$ cat src/rtl/mem_arbiter_if.sv
// Two-requester memory bus plus the downstream memory port; master drives requests and
// memory responses, slave is the arbiter.
`ifndef ADDR_W
`define ADDR_W              32
`define WORD_W              32
`define MEM_COUNT_W         2
`define MEM_COUNT_NONE      2'd0
`define MEM_COUNT_BYTE      2'd1
`define MEM_COUNT_HALF      2'd2
`define MEM_COUNT_WORD      2'd3
`define MEM_CODE_W          3
`define MEM_CODE_READ       3'd1
`define MEM_CODE_WRITE      3'd2
`define MEM_CODE_MISALIGNED 3'd3
`define MEM_CODE_OUT_OF_BOUNDS 3'd4
`define MEM_CODE_INVALID    3'd5
`endif

interface mem_arbiter_if;
    logic [`ADDR_W-1:0]      i_p0_req_addr;
    logic [`ADDR_W-1:0]      i_p1_req_addr;
    logic [`WORD_W-1:0]      i_p0_req_wr_data;
    logic [`WORD_W-1:0]      i_p1_req_wr_data;
    logic                    i_p0_req_wr_en;
    logic                    i_p1_req_wr_en;
    logic [`MEM_COUNT_W-1:0] i_p0_req_count;
    logic [`MEM_COUNT_W-1:0] i_p1_req_count;
    logic                    o_p0_req_ack;
    logic                    o_p1_req_ack;
    logic                    o_p0_res_valid;
    logic                    o_p1_res_valid;
    logic [`WORD_W-1:0]      o_p0_res_rd_data;
    logic [`WORD_W-1:0]      o_p1_res_rd_data;
    logic [`MEM_CODE_W-1:0]  o_p0_res_code;
    logic [`MEM_CODE_W-1:0]  o_p1_res_code;
    logic [`ADDR_W-1:0]      o_mem_addr;
    logic [`WORD_W-1:0]      o_mem_wr_data;
    logic                    o_mem_wr_en;
    logic [`MEM_COUNT_W-1:0] o_mem_count;
    logic [`WORD_W-1:0]      i_mem_res_rd_data;
    logic [`MEM_CODE_W-1:0]  i_mem_res_code;

    modport master (
        output i_p0_req_addr, i_p1_req_addr, i_p0_req_wr_data, i_p1_req_wr_data,
        output i_p0_req_wr_en, i_p1_req_wr_en, i_p0_req_count, i_p1_req_count,
        input  o_p0_req_ack, o_p1_req_ack, o_p0_res_valid, o_p1_res_valid,
        input  o_p0_res_rd_data, o_p1_res_rd_data, o_p0_res_code, o_p1_res_code,
        input  o_mem_addr, o_mem_wr_data, o_mem_wr_en, o_mem_count,
        output i_mem_res_rd_data, i_mem_res_code
    );

    modport slave (
        input  i_p0_req_addr, i_p1_req_addr, i_p0_req_wr_data, i_p1_req_wr_data,
        input  i_p0_req_wr_en, i_p1_req_wr_en, i_p0_req_count, i_p1_req_count,
        output o_p0_req_ack, o_p1_req_ack, o_p0_res_valid, o_p1_res_valid,
        output o_p0_res_rd_data, o_p1_res_rd_data, o_p0_res_code, o_p1_res_code,
        output o_mem_addr, o_mem_wr_data, o_mem_wr_en, o_mem_count,
        input  i_mem_res_rd_data, i_mem_res_code
    );
endinterface

$ cat src/rtl/mem_arbiter.sv
// Two-port memory arbiter: one outstanding downstream access, fixed MEM_LATENCY response.
// Define MEM_ARB_ROUND_ROBIN_EN for round-robin tie-breaking; otherwise port 1 wins ties.
`ifndef ADDR_W
`define ADDR_W              32
`define WORD_W              32
`define MEM_COUNT_W         2
`define MEM_COUNT_NONE      2'd0
`define MEM_COUNT_BYTE      2'd1
`define MEM_COUNT_HALF      2'd2
`define MEM_COUNT_WORD      2'd3
`define MEM_CODE_W          3
`define MEM_CODE_READ       3'd1
`define MEM_CODE_WRITE      3'd2
`define MEM_CODE_MISALIGNED 3'd3
`define MEM_CODE_OUT_OF_BOUNDS 3'd4
`define MEM_CODE_INVALID    3'd5
`endif

module mem_arbiter #(
    parameter int unsigned MEM_LATENCY = 1
) (
    input logic          clk,
    input logic          aresetn,
    mem_arbiter_if.slave bus
);

    typedef enum logic [1:0] {StIdle, StIssue, StWait} state_e;

    localparam logic [3:0] LatLast = 4'(MEM_LATENCY);

    state_e     state_q;
    logic [3:0] wait_cnt_q;
    logic       winner_q;
    logic       req0;
    logic       req1;
    logic       tie_to_p1;
    logic       grant1;
    logic       can_ack;

`ifdef MEM_ARB_ROUND_ROBIN_EN
    logic last_grant_q;
    assign tie_to_p1 = ~last_grant_q;
`else
    assign tie_to_p1 = 1'b1;
`endif

    assign req0    = bus.i_p0_req_count != `MEM_COUNT_NONE;
    assign req1    = bus.i_p1_req_count != `MEM_COUNT_NONE;
    assign grant1  = req1 & (~req0 | tie_to_p1);
    // Acks are combinational, so they must also be masked while reset is held.
    assign can_ack = (state_q == StIdle) & aresetn;

    assign bus.o_p0_req_ack = can_ack & req0 & ~grant1;
    assign bus.o_p1_req_ack = can_ack & grant1;

    always_ff @(posedge clk or negedge aresetn) begin
        if (!aresetn) begin
            state_q              <= StIdle;
            wait_cnt_q           <= 4'd0;
            winner_q             <= 1'b0;
            bus.o_mem_addr       <= '0;
            bus.o_mem_wr_data    <= '0;
            bus.o_mem_wr_en      <= 1'b0;
            bus.o_mem_count      <= `MEM_COUNT_NONE;
            bus.o_p0_res_valid   <= 1'b0;
            bus.o_p1_res_valid   <= 1'b0;
            bus.o_p0_res_rd_data <= '0;
            bus.o_p1_res_rd_data <= '0;
            bus.o_p0_res_code    <= '0;
            bus.o_p1_res_code    <= '0;
`ifdef MEM_ARB_ROUND_ROBIN_EN
            last_grant_q         <= 1'b1;
`endif
        end else begin
            bus.o_p0_res_valid <= 1'b0;
            bus.o_p1_res_valid <= 1'b0;
            case (state_q)
                StIdle: begin
                    if (req0 | req1) begin
                        bus.o_mem_addr    <= grant1 ? bus.i_p1_req_addr : bus.i_p0_req_addr;
                        bus.o_mem_wr_data <= grant1 ? bus.i_p1_req_wr_data
                                                    : bus.i_p0_req_wr_data;
                        bus.o_mem_wr_en   <= grant1 ? bus.i_p1_req_wr_en : bus.i_p0_req_wr_en;
                        bus.o_mem_count   <= grant1 ? bus.i_p1_req_count : bus.i_p0_req_count;
                        winner_q          <= grant1;
`ifdef MEM_ARB_ROUND_ROBIN_EN
                        last_grant_q      <= grant1;
`endif
                        state_q           <= StIssue;
                    end
                end
                StIssue: begin
                    // Address and write data stay on the bus; only the strobes are withdrawn.
                    bus.o_mem_count <= `MEM_COUNT_NONE;
                    bus.o_mem_wr_en <= 1'b0;
                    wait_cnt_q      <= 4'd1;
                    state_q         <= StWait;
                end
                StWait: begin
                    if (wait_cnt_q == LatLast) begin
                        if (winner_q) begin
                            bus.o_p1_res_rd_data <= bus.i_mem_res_rd_data;
                            bus.o_p1_res_code    <= bus.i_mem_res_code;
                            bus.o_p1_res_valid   <= 1'b1;
                        end else begin
                            bus.o_p0_res_rd_data <= bus.i_mem_res_rd_data;
                            bus.o_p0_res_code    <= bus.i_mem_res_code;
                            bus.o_p0_res_valid   <= 1'b1;
                        end
                        wait_cnt_q <= 4'd0;
                        state_q    <= StIdle;
                    end else begin
                        wait_cnt_q <= wait_cnt_q + 4'd1;
                    end
                end
                default: state_q <= StIdle;
            endcase
        end
    end

endmodule

$ cat src/flat_wrapper.sv
// flat-port wrapper written by rule: the top's interface ports become plain ports
module mem_arbiter_flat 
#(
    parameter int unsigned MEM_LATENCY = 1
)
  (clk, aresetn, bus_i_p0_req_addr, bus_i_p1_req_addr, bus_i_p0_req_wr_data, bus_i_p1_req_wr_data, bus_i_p0_req_wr_en, bus_i_p1_req_wr_en, bus_i_p0_req_count, bus_i_p1_req_count, bus_o_p0_req_ack, bus_o_p1_req_ack, bus_o_p0_res_valid, bus_o_p1_res_valid, bus_o_p0_res_rd_data, bus_o_p1_res_rd_data, bus_o_p0_res_code, bus_o_p1_res_code, bus_o_mem_addr, bus_o_mem_wr_data, bus_o_mem_wr_en, bus_o_mem_count, bus_i_mem_res_rd_data, bus_i_mem_res_code);
  mem_arbiter_if bus_i ();
  input logic clk;
  input logic aresetn;
  input wire logic [$bits(bus_i.i_p0_req_addr)-1:0] bus_i_p0_req_addr;
  input wire logic [$bits(bus_i.i_p1_req_addr)-1:0] bus_i_p1_req_addr;
  input wire logic [$bits(bus_i.i_p0_req_wr_data)-1:0] bus_i_p0_req_wr_data;
  input wire logic [$bits(bus_i.i_p1_req_wr_data)-1:0] bus_i_p1_req_wr_data;
  input wire logic [$bits(bus_i.i_p0_req_wr_en)-1:0] bus_i_p0_req_wr_en;
  input wire logic [$bits(bus_i.i_p1_req_wr_en)-1:0] bus_i_p1_req_wr_en;
  input wire logic [$bits(bus_i.i_p0_req_count)-1:0] bus_i_p0_req_count;
  input wire logic [$bits(bus_i.i_p1_req_count)-1:0] bus_i_p1_req_count;
  output wire logic [$bits(bus_i.o_p0_req_ack)-1:0] bus_o_p0_req_ack;
  output wire logic [$bits(bus_i.o_p1_req_ack)-1:0] bus_o_p1_req_ack;
  output wire logic [$bits(bus_i.o_p0_res_valid)-1:0] bus_o_p0_res_valid;
  output wire logic [$bits(bus_i.o_p1_res_valid)-1:0] bus_o_p1_res_valid;
  output wire logic [$bits(bus_i.o_p0_res_rd_data)-1:0] bus_o_p0_res_rd_data;
  output wire logic [$bits(bus_i.o_p1_res_rd_data)-1:0] bus_o_p1_res_rd_data;
  output wire logic [$bits(bus_i.o_p0_res_code)-1:0] bus_o_p0_res_code;
  output wire logic [$bits(bus_i.o_p1_res_code)-1:0] bus_o_p1_res_code;
  output wire logic [$bits(bus_i.o_mem_addr)-1:0] bus_o_mem_addr;
  output wire logic [$bits(bus_i.o_mem_wr_data)-1:0] bus_o_mem_wr_data;
  output wire logic [$bits(bus_i.o_mem_wr_en)-1:0] bus_o_mem_wr_en;
  output wire logic [$bits(bus_i.o_mem_count)-1:0] bus_o_mem_count;
  input wire logic [$bits(bus_i.i_mem_res_rd_data)-1:0] bus_i_mem_res_rd_data;
  input wire logic [$bits(bus_i.i_mem_res_code)-1:0] bus_i_mem_res_code;
  assign bus_i.i_p0_req_addr = bus_i_p0_req_addr;
  assign bus_i.i_p1_req_addr = bus_i_p1_req_addr;
  assign bus_i.i_p0_req_wr_data = bus_i_p0_req_wr_data;
  assign bus_i.i_p1_req_wr_data = bus_i_p1_req_wr_data;
  assign bus_i.i_p0_req_wr_en = bus_i_p0_req_wr_en;
  assign bus_i.i_p1_req_wr_en = bus_i_p1_req_wr_en;
  assign bus_i.i_p0_req_count = bus_i_p0_req_count;
  assign bus_i.i_p1_req_count = bus_i_p1_req_count;
  assign bus_o_p0_req_ack = bus_i.o_p0_req_ack;
  assign bus_o_p1_req_ack = bus_i.o_p1_req_ack;
  assign bus_o_p0_res_valid = bus_i.o_p0_res_valid;
  assign bus_o_p1_res_valid = bus_i.o_p1_res_valid;
  assign bus_o_p0_res_rd_data = bus_i.o_p0_res_rd_data;
  assign bus_o_p1_res_rd_data = bus_i.o_p1_res_rd_data;
  assign bus_o_p0_res_code = bus_i.o_p0_res_code;
  assign bus_o_p1_res_code = bus_i.o_p1_res_code;
  assign bus_o_mem_addr = bus_i.o_mem_addr;
  assign bus_o_mem_wr_data = bus_i.o_mem_wr_data;
  assign bus_o_mem_wr_en = bus_i.o_mem_wr_en;
  assign bus_o_mem_count = bus_i.o_mem_count;
  assign bus_i.i_mem_res_rd_data = bus_i_mem_res_rd_data;
  assign bus_i.i_mem_res_code = bus_i_mem_res_code;
  mem_arbiter #(.MEM_LATENCY(MEM_LATENCY)) u_core (.clk(clk), .aresetn(aresetn), .bus(bus_i));
endmodule
$ cat config.mk
export PLATFORM = ihp-sg13g2
export DESIGN_NAME = mem_arbiter_flat
export DESIGN_NICKNAME = d
export VERILOG_FILES = /design/src/rtl/mem_arbiter_if.sv /design/src/rtl/mem_arbiter.sv /design/src/flat_wrapper.sv
export SDC_FILE = /design/constraint.sdc
export NUM_CORES = 1
export LEC_CHECK = 0
export BUFFER_PORTS_ARGS = -buffer_cell sg13g2_buf_2
export CAP_MARGIN = 20
export CORE_MARGIN = 17
export CORE_UTILIZATION = 44
export DETAILED_ROUTE_END_ITERATION = 8
export GPL_ROUTABILITY_DRIVEN = 0
export GPL_TIMING_DRIVEN = 0
export HOLD_SLACK_MARGIN = 0.05
export MAX_ROUTING_LAYER = Metal4
export PLACE_DENSITY = 0.75
export SLEW_MARGIN = 0
export SYNTH_ARGS = -nofsm -noshare
export SYNTH_HDL_FRONTEND = slang
export SYNTH_SLANG_ARGS = --single-unit
$ cat constraint.sdc
create_clock -name clk -period 1.17 [get_ports clk]
set_clock_uncertainty 0.2 [all_clocks]
set_input_delay 0 -clock clk [delete_from_list [all_inputs] [get_ports clk]]
set_output_delay 0 -clock clk [all_outputs]
set_load 0.05 [all_outputs]
==> results.toml, run 1 <==
[run_status]
status = "complete, but fails checks"
violations = "hold timing, fanout limit, setup timing"

[flow_run]
maxCapViolCount = 0

[placement]
post-dp-hpwl_um = 23800
port_buffers = 311
placed_cells_incl_taps = 793

[floorplan]
dieWidth_um = 198
rows = 42
start_util_pct = 45.8
ios = 312
dieArea_sq_um = 39400
coreArea_sq_um = 26000
die_h_um = 198
taps = 0

[worst_setup_path]
crit_top_cell = "buf_16"
critPathKind = "input port to flop"
slowest_stage = "dlygate4sd3_1"
critPathLaunchType = "input port"
worstReg2RegStart = "u_core.state_q[0]"
crit_arrival_ns = 1.42
crit_family = "buffers and inverters"
slowest_delay_ns = 0.40
reg2reg_to = "u_core.bus.o_p0_res_rd_data[17]"
rr_worst_depth = 8
r2r_slack_ns = -0.20
cp-startpoint = "bus_i_p0_req_count[0]"
crit_fanout = 8
crit_cells = 11
crit_chain = "buf_2 -> dlygate4sd3_1 -> nor4_2 -> nand2b_2 -> buf_2 -> inv_4 -> buf_8 -> buf_16 -> buf_16 -> buf_16 -> mux2_1"
worstPathRequired_ns = 1.21
crit_path_end = "u_core.bus.o_mem_addr[16]"
end_kind = "flop"
worst-path-buf-inv = 8

[detailed_routing]
metal3_length_um = 17200
firstDrtPassIters = 4
wl_um = 41700
top_layer_used = "Metal4"
drc = 0
num_vias = 6516
wl_per_cell_um = 37.8
drt-initial-drc-count = 435
antenna_left = 0
dr_wl_metal4_um = 1860
wl_metal2_um = 22700
viasPerCell = 5.91

[global_routing]
first_global_vias = 6694
track_usage_pct = 18.0
grt_max_degree = 17
antenna_found_initial = 0
grt_pass1_wl_um = 56700
overflow = 0

[synth]
yosysSeqAreaShare_pct = 60.1
syn_area_per_cell_sq_um = 27.5
syn_nets = 603
synthCells = 432
yosysWarnings = 1
synth_common_cells = "mux2_1 (194), dfrbpq_1 (146), buf_8 (13)"
synth_top_cell_by_area = "dfrbpq_1"
ys_types = 28
yosysMostFrequentCell = "mux2_1"
ys_seq_elements = 146
synth_area_leaders = "dfrbpq_1 (60%), mux2_1 (30%), buf_8 (2.6%)"
synth_top_cell_area_share_pct = 60.1
synth_ff_type = "dfrbpq_1"
syn-cell-area_sq_um = 11900

[worst_hold_path]
hold_path.class = "input port to flop"

[cells_and_area]
fin_nets = 1262
diodes = 0
final_cells = 1103
area_growth_pct = 80.8
drive_gt1_share_pct = 41.0

[sta]
relSlewSlack_pct = 86.7
timing.final.crit_share_pct = 118
setup_viol = 140
setup_tns_ns = -19.43
rsz0062_at_grt = "true"
drv_fanout = 1
clock.fmax_mhz = 724
hold-worst-slack_ns = -0.0767
tightest_slew_ns = 0.334
slew_viol_final = 0
hold_violations = 3
timing.final.ws_setup_ns = -0.211
min_period_ns = 1.38

[clock_tree]
clk_pin_slew_ns = 0.03
numCtsBuffers = 49
cts_tree = "done"
clk_path_buf_depth = 3
h-tree-depth = 5
cts.sinks = 146
clk_latency_ns = 0.37
root_buffer = "buf_8"

[power]
leakage_uw = 0.594
power_density_nw_per_um2 = 1380
irDropWorstVdd_mv = 12.7
## logic make-up after synthesis
kind of cell	synth area share [%]
multiplexers	30.4
flip-flops	60.1
buffers and inverters	5.22
AND/OR/NAND/NOR	3.14
AO/OA/AOI/OAI	1.08
## power by group
group / switching [uW] / internal (uW)
Combinational: 6880 / 5840
Clock: 1840 / 4090
Sequential: 995 / 10100
Total: 9720 / 20100
## timing repair
item                                    in CTS  in global routing
gates resized for setup                     86                 39
pin swaps                                    5                  5
hold endpoints to repair                   147                 30
setup buffers                               21                 23
endpoints found under the setup margin     134                167
hold buffers                               176                 30
## cell usage in the layout (no fill, tap or decap), types with 2 or more instances in the layout
cell type,count
nand2b_2,3
buf_2,328
buf_8,50
dfrbpq_1,142
buf_4,6
a21oi_1,3
mux2_1,194
mux2_2,5
nand4_1,2
inv_1,21
nor2_1,2
nor4_2,2
nor2_2,3
dfrbpq_2,4
nand3_1,8
nor2b_1,5
buf_16,47
buf_1,48
and2_1,2
dlygate4sd2_1,2
dlygate4sd3_1,204
o21ai_1,10
## state kept, by name, indices dropped and copies added (netlist names), 3 cells and up
register / flops
u_core.wait_cnt_q: 4
u_core.bus.o_mem_wr_data: 32
u_core.bus.o_p1_res_rd_data: 32
u_core.bus.o_p0_res_rd_data: 32
u_core.bus.o_mem_addr: 32
u_core.bus.o_p0_res_code: 3
u_core.bus.o_p1_res_code: 3
## worst register-to-register path: stages, from the launching register on
cell and delay (ns):
dfrbpq_2 0.19, buf_8 0.07, nand2b_2 0.12, nor4_2 0.17
buf_8 0.12, buf_16 0.08, buf_16 0.07, buf_16 0.07
mux2_1 0.17
## through the flow
stage	setup slack [ns]	utilization (%)	area, sq um	total power (uW)	hold slack [ns]
after floorplan	-0.0364	-	11900	17900	-0.103
after global placement	-0.992	56.6	14700	20800	-0.00154
after detailed placement	-0.820	58.0	15100	21100	0.000402
after CTS	-0.211	79.2	20600	28600	-0.296
after global routing	-0.277	82.8	21500	30700	-0.0852
final	-0.211	82.8	21500	29800	-0.0767
## layout make-up
| type | instances | area, sq um |
|---|---|---|
| sequential | 146 | 7160 |
| clock buffer | 49 | 1500 |
| buffer | 28 | 795 |
| fill | 678 | 4470 |
| clock inverter | 14 | 76.2 |
| timing repair buffer | 608 | 7780 |
| multi-input combinational | 249 | 4140 |
| inverter | 9 | 56.2 |
## routing by layer
layer   global-route usage [%]  up-vias
Metal1                       -     3011
Metal5                       -        -
Metal2                    33.4     3246
Metal3                    19.4      259
Metal4                   0.718        0
## how the worst min path moves through the flow
stage | start | endpoint | slack [ns] | cells past startpoint
finish | bus_i_p1_req_count[1] | u_core.bus.o_mem_count[1] | -0.08 | 4
global route | bus_i_p1_req_count[1] | u_core.bus.o_mem_count[1] | -0.09 | 4
CTS | bus_i_p0_req_count[1] | u_core.bus.o_mem_wr_en | -0.30 | 4
detailed placement | bus_i_mem_res_rd_data[18] | u_core.bus.o_p0_res_rd_data[18] | 0.0004 | 2
global placement | bus_i_mem_res_code[0] | u_core.bus.o_p0_res_code[0] | -0.002 | 2
floorplan | aresetn | u_core.bus.o_mem_addr[0] | -0.10 | 0
(Power assumes the default switching activity.)
==> run 2: changes to the inputs <==
--- a/config.mk
+++ b/config.mk
@@ -5,16 +5,17 @@
 export SDC_FILE = /design/constraint.sdc
 export NUM_CORES = 1
 export LEC_CHECK = 0
+export ABC_AREA = 1
 export BUFFER_PORTS_ARGS = -buffer_cell sg13g2_buf_2
 export CAP_MARGIN = 20
 export CORE_MARGIN = 17
-export CORE_UTILIZATION = 44
+export CORE_UTILIZATION = 45
 export DETAILED_ROUTE_END_ITERATION = 8
 export GPL_ROUTABILITY_DRIVEN = 0
 export GPL_TIMING_DRIVEN = 0
 export HOLD_SLACK_MARGIN = 0.05
 export MAX_ROUTING_LAYER = Metal4
-export PLACE_DENSITY = 0.75
+export PLACE_DENSITY = 0.76
 export SLEW_MARGIN = 0
 export SYNTH_ARGS = -nofsm -noshare
 export SYNTH_HDL_FRONTEND = slang
==> constraint.sdc (replaced) <==
create_clock -name clk -period 1.17 [get_ports clk]
set_clock_uncertainty 0.2 [all_clocks]
set_input_delay 0.234 -clock clk [delete_from_list [all_inputs] [get_ports clk]]
set_output_delay 0.234 -clock clk [all_outputs]
set_load 0.05 [all_outputs]
==> results.toml, run 2 <==
[run_status]
status = "complete, but fails checks"
violations = "fanout limit, setup timing"

[global_routing]
first_global_vias = 9089
grt_pass1_wl_um = 73500
grt_util_metal4_pct = 2.13
grt_max_degree = 17
overflow = 0
antenna_found_initial = 0
use_metal3_pct = 25.5
grt.metal2_usage_pct = 41.0
track_usage_pct = 23.1
grt-busiest-layer = "Metal2"

[synth]
syn_nets = 907
synth_top_cell_area_share_pct = 57.5
syn-cell-area_sq_um = 12400
synth_common_cells = "nand2_1 (196), dfrbpq_1 (146), o21ai_1 (135)"
synth_ff_type = "dfrbpq_1"
syn_area_per_cell_sq_um = 16.9
synthCells = 736
ys_seq_elements = 146
ys_types = 20
yosysMostFrequentCell = "nand2_1"
yosysWarnings = 1
synth_top_cell_by_area = "dfrbpq_1"
yosysSeqAreaShare_pct = 57.5
synth_area_leaders = "dfrbpq_1 (58%), nand2_1 (11%), o21ai_1 (9.8%)"

[cells_and_area]
drive_gt1_share_pct = 40.7
area_growth_pct = 83.6
regArea_sq_um = 7190
n_fill_cell = 739
multi_input_area_sq_um = 4610
final_cell_mix = "buf_2 (281), nand2_1 (171), dlygate4sd3_1 (170)"
fin_nets = 1561
diodes = 0
final_common_cell = "buf_2"

[worst_setup_path]
end_kind = "flop"
critPathKind = "flop to flop"
crit_fanout = 8
crit_arrival_ns = 1.48
critPathLaunchType = "flop"
worstPathRequired_ns = 1.20

[placement]
port_buffers = 311
post-dp-hpwl_um = 28600

[clock_tree]
numCtsBuffers = 49
clk_latency_ns = 0.37
clk_pin_slew_ns = 0.03
cts.sinks = 146
clk_path_buf_depth = 3
cts_tree = "done"
root_buffer = "buf_8"
h-tree-depth = 5

[power]
leakage_uw = 0.578
irDropWorstVdd_mv = 37.2
fin_total_pwr_uw = 33300
power_density_nw_per_um2 = 1460

[detailed_routing]
wl_um = 56000
viasPerCell = 6.56
antenna_left = 0
firstDrtPassIters = 5
wl_per_cell_um = 40.0
drt-initial-drc-count = 966
num_vias = 9203
drc = 0

[sta]
setup_viol = 160
rsz0062_at_grt = "true"
min_period_ns = 1.45
hold_violations = 0
clock.fmax_mhz = 688
relSlewSlack_pct = 88.0
slew_viol_final = 0
hold-worst-slack_ns = 0.0821
drv_fanout = 1
timing.final.ws_setup_ns = -0.283
timing.final.crit_share_pct = 124
tightest_slew_ns = 0.301

[floorplan]
coreArea_sq_um = 26900
dieArea_sq_um = 40100
dieWidth_um = 200
ios = 312
rows = 43
taps = 0
start_util_pct = 46.2
die_h_um = 200

[worst_hold_path]
hold_path.class = "input port to async pin"

[flow_run]
maxCapViolCount = 0
==> run 2: cell count changes in the layout (fill, tap and decap cells not counted), moves of 47 or more <==
cell	delta
nand2_2	+57
nand2_1	+170
buf_2	-47
o21ai_1	+125
mux2_1	-194
nand2b_1	+64
buf_4	+55
nand4_1	+68
==> run 2: layout make-up <==
cell class                      instances  area share (%)
Buffer                                 56            4.85
Clock buffer                           49            6.59
Clock inverter                         14           0.334
Inverter                               17           0.604
Multi-Input combinational cell        514            20.2
Sequential cell                       146            31.5
Timing Repair Buffer                  606            35.9
==> run 2: per-stage QoR <==
stage | cells | cell area [sq um] | utilization, % | worst slack (ns) | TNS [ns]
CTS | 1403 | 22500 | 83.5 | -0.216 | -11.21
global placement | 1047 | 15300 | 57.0 | -1.67 | -193.75
global route | 1402 | 22800 | 84.8 | -0.338 | -32.35
floorplan | 736 | 12500 | - | -0.115 | -0.115
finish | 1402 | 22800 | 84.8 | -0.283 | -19.76
detailed placement | 1132 | 16000 | 59.3 | -0.786 | -101.25
==> run 2: final timing paths <==
path	start	end	slack, ns	cells past startpoint
max	u_core.state_q[1]	u_core.bus.o_mem_addr[14]	-0.28	11
min	aresetn	u_core.wait_cnt_q[2]	0.08	2
max reg2reg	u_core.state_q[1]	u_core.bus.o_mem_addr[14]	-0.28	11
min reg2reg	u_core.bus.o_p0_res_rd_data[26]	u_core.bus.o_p0_res_rd_data[26]	0.08	2
max in group asynchronous	aresetn	u_core.bus.o_p0_res_rd_data[7]	0.04	4
min in group clk	u_core.bus.o_p0_res_rd_data[26]	u_core.bus.o_p0_res_rd_data[26]	0.08	2
==> run 2: timing repair <==
| action | in CTS | in global routing |
|---|---|---|
| endpoints found under the setup margin | 211 | 275 |
| pin swaps | 26 | 8 |
| hold buffers | 171 | 0 |
| setup buffers | 41 | 0 |
| resized for setup | 254 | 70 |
| endpoints found under the hold margin | 141 | 0 |
==> run 2: critical path, cell delays in order, from the launching register on <==
cell and delay, ns:
dfrbpq_2 0.18, nor2_2 0.10, buf_1 0.10, nand2_2 0.05, buf_2 0.11, buf_1 0.10
buf_1 0.07, buf_2 0.08, buf_8 0.08, buf_16 0.08, nand2_1 0.05, o21ai_1 0.11
==> run 2: layer usage <==
layer / share of wire [%] / routed length [um]
Metal2: 45 / 25300
Metal3: 42 / 23800
Metal4: 12 / 6880
Metal5: 0 / 0
==> run 2: power by group <==
group / internal (uW) / switching, uW
registers: 10300 / 1260
logic: 6680 / 9060
clock network: 4090 / 1980
total: 21000 / 12300
==> run 2: cell families (layout without fill, tap and decap cells) <==
logic type      Yosys count  in the layout  share of synthesized area (%)
simple gates            376            376                           26.1
flops                   146            146                           57.5
compound gates          137            137                           9.99
buf+inv                  76            742                           6.33
xor+xnor                  1              1                          0.117
==> run 3: changes to the inputs <==
--- a/config.mk
+++ b/config.mk
@@ -8,8 +8,10 @@
 export ABC_AREA = 1
 export BUFFER_PORTS_ARGS = -buffer_cell sg13g2_buf_2
 export CAP_MARGIN = 20
+export CELL_PAD_IN_SITES_DETAIL_PLACEMENT = 1
+export CELL_PAD_IN_SITES_GLOBAL_PLACEMENT = 2
 export CORE_MARGIN = 17
-export CORE_UTILIZATION = 45
+export CORE_UTILIZATION = 28
 export DETAILED_ROUTE_END_ITERATION = 8
 export GPL_ROUTABILITY_DRIVEN = 0
 export GPL_TIMING_DRIVEN = 0
==> results.toml, run 3 (same netlist as run 2, synthesis figures left out) <==
[power]
p_int_uw = 24300
swShare_pct = 33.9
clkPwrFrac_pct = 16.5
power_switching_uw = 12500
irDropWorstVdd_mv = 53.0
seqPwrFrac_pct = 32.4
fin_total_pwr_uw = 36800
leakage_uw = 1.35
comb_power_share_pct = 51.1
power_density_nw_per_um2 = 1450

[detailed_routing]
wl_um = 54600
drt-initial-drc-count = 573
viasPerCell = 5.83
drc = 0
firstDrtPassIters = 4
wl_per_cell_um = 38.3
antenna_left = 0
num_vias = 8298

[worst_setup_path]
crit_fanout = 3
worstPathRequired_ns = 0.74
worstReg2RegStart = "u_core.state_q[0]"
r2r_slack_ns = -0.19
critPathLaunchType = "flop"
rr_worst_depth = 13
end_kind = "output port"
reg2reg_to = "u_core.bus.o_p1_res_rd_data[12]"
crit_arrival_ns = 0.95
critPathKind = "flop to output port"

[global_routing]
grt_max_degree = 17
first_global_vias = 8944
grt_pass1_wl_um = 72400
overflow = 0
track_usage_pct = 15.0
antenna_found_initial = 0

[placement]
post_dp_cell_area_sq_um = 16000
port_buffers = 311
placed_cells_incl_taps = 1136
post-dp-hpwl_um = 33300

[clock_tree]
cts_tree = "done"
cts.sinks = 146
h-tree-depth = 5
clk_latency_ns = 0.37
clk_pin_slew_ns = 0.03
numCtsBuffers = 49
clk_path_buf_depth = 3
root_buffer = "buf_8"

[sta]
timing.final.ws_setup_ns = -0.212
clock.fmax_mhz = 724
drv_fanout = 1
setup_viol = 134
rsz0062_at_grt = "true"
setup_tns_ns = -15.41
hold-worst-slack_ns = 0.0894
timing.final.crit_share_pct = 118
relSlewSlack_pct = 88.9
tightest_slew_ns = 0.278
slew_viol_final = 0
min_period_ns = 1.38
hold_violations = 0

[cells_and_area]
diodes = 0
final_cell_mix = "buf_2 (207), buf_8 (189), dlygate4sd3_1 (172)"
drive_gt1_share_pct = 48.9
multi_input_area_sq_um = 4880
n_fill_cell = 2589
final_area_sq_um = 25400
regArea_sq_um = 7260
fin_nets = 1583
final_common_cell = "buf_2"
final_cells = 1424
area_growth_pct = 105

[floorplan]
die_h_um = 245
start_util_pct = 28.5
rows = 55
coreArea_sq_um = 43700
ios = 312
dieArea_sq_um = 59900
taps = 0
dieWidth_um = 245

[run_status]
status = "complete, but fails checks"
violations = "fanout limit, setup timing"

[worst_hold_path]
hold_path.class = "input port to async pin"

[flow_run]
maxCapViolCount = 0
[run 3: worst max path at each step]
stage	cells past startpoint	end	from
floorplan	5	bus_o_p0_req_ack	bus_i_p1_req_count[0]
global placement	4	bus_o_p0_req_ack	aresetn
detailed placement	11	u_core.bus.o_p0_res_code[1]	u_core.winner_q
CTS	5	bus_o_p1_req_ack	u_core.state_q[1]
global route	4	bus_o_p0_req_ack	u_core.state_q[0]
finish	5	bus_o_p1_req_ack	u_core.state_q[0]
[run 3: critical path, stage by stage, from the launching register on]
cell and delay (ns):
dfrbpq_2 0.18, nor2_2 0.08, buf_2 0.09, nand2_2 0.06, nor2_2 0.07, buf_8 0.10
[run 3: layout make-up]
type                            count  area share [%]
Clock buffer                       49            5.91
Clock inverter                     14           0.299
Buffer                             56            4.97
Timing Repair Buffer              628            40.6
Multi-Input combinational cell    514            19.2
Inverter                           17           0.542
Sequential cell                   146            28.5
[run 3: timing repair]
action,4_1_cts,5_1_grt
gates resized for setup,283,404
endpoints found under the setup margin,243,278
endpoints found under the hold margin,140,0
hold buffers,172,0
setup buffers,53,18
pin swaps,41,37
[run 3: metal layers]
| layer | part of all wire (%) | vias up | wire, um | track usage [%] |
|---|---|---|---|---|
| Metal1 | - | 3964 | - | - |
| Metal2 | 53 | 4115 | 28800 | 26.4 |
| Metal3 | 44 | 219 | 24100 | 17.8 |
| Metal4 | 3.0 | 0 | 1620 | 0.263 |
| Metal5 | 0 | - | 0 | - |
[run 3: power by group through the flow]
| stage | sequential (uW) | combinational (uW) | clock [uW] |
|---|---|---|---|
| final | 11900 | 18800 | 6060 |
| after global routing | 12100 | 19600 | 6370 |
| after detailed placement | 11100 | 10800 | 0 |
| after floorplan | 14700 | 3110 | 0 |
| after CTS | 11200 | 14600 | 6040 |
| after global placement | 11100 | 10300 | 0 |
[run 3: per-stage QoR]
| stage | setup WS [ns] | utilization (%) |
|---|---|---|
| floorplan | -0.115 | - |
| global placement | -1.79 | 35.1 |
| detailed placement | -0.871 | 36.6 |
| CTS | -0.231 | 52.0 |
| global route | -0.271 | 58.2 |
| finish | -0.212 | 58.2 |
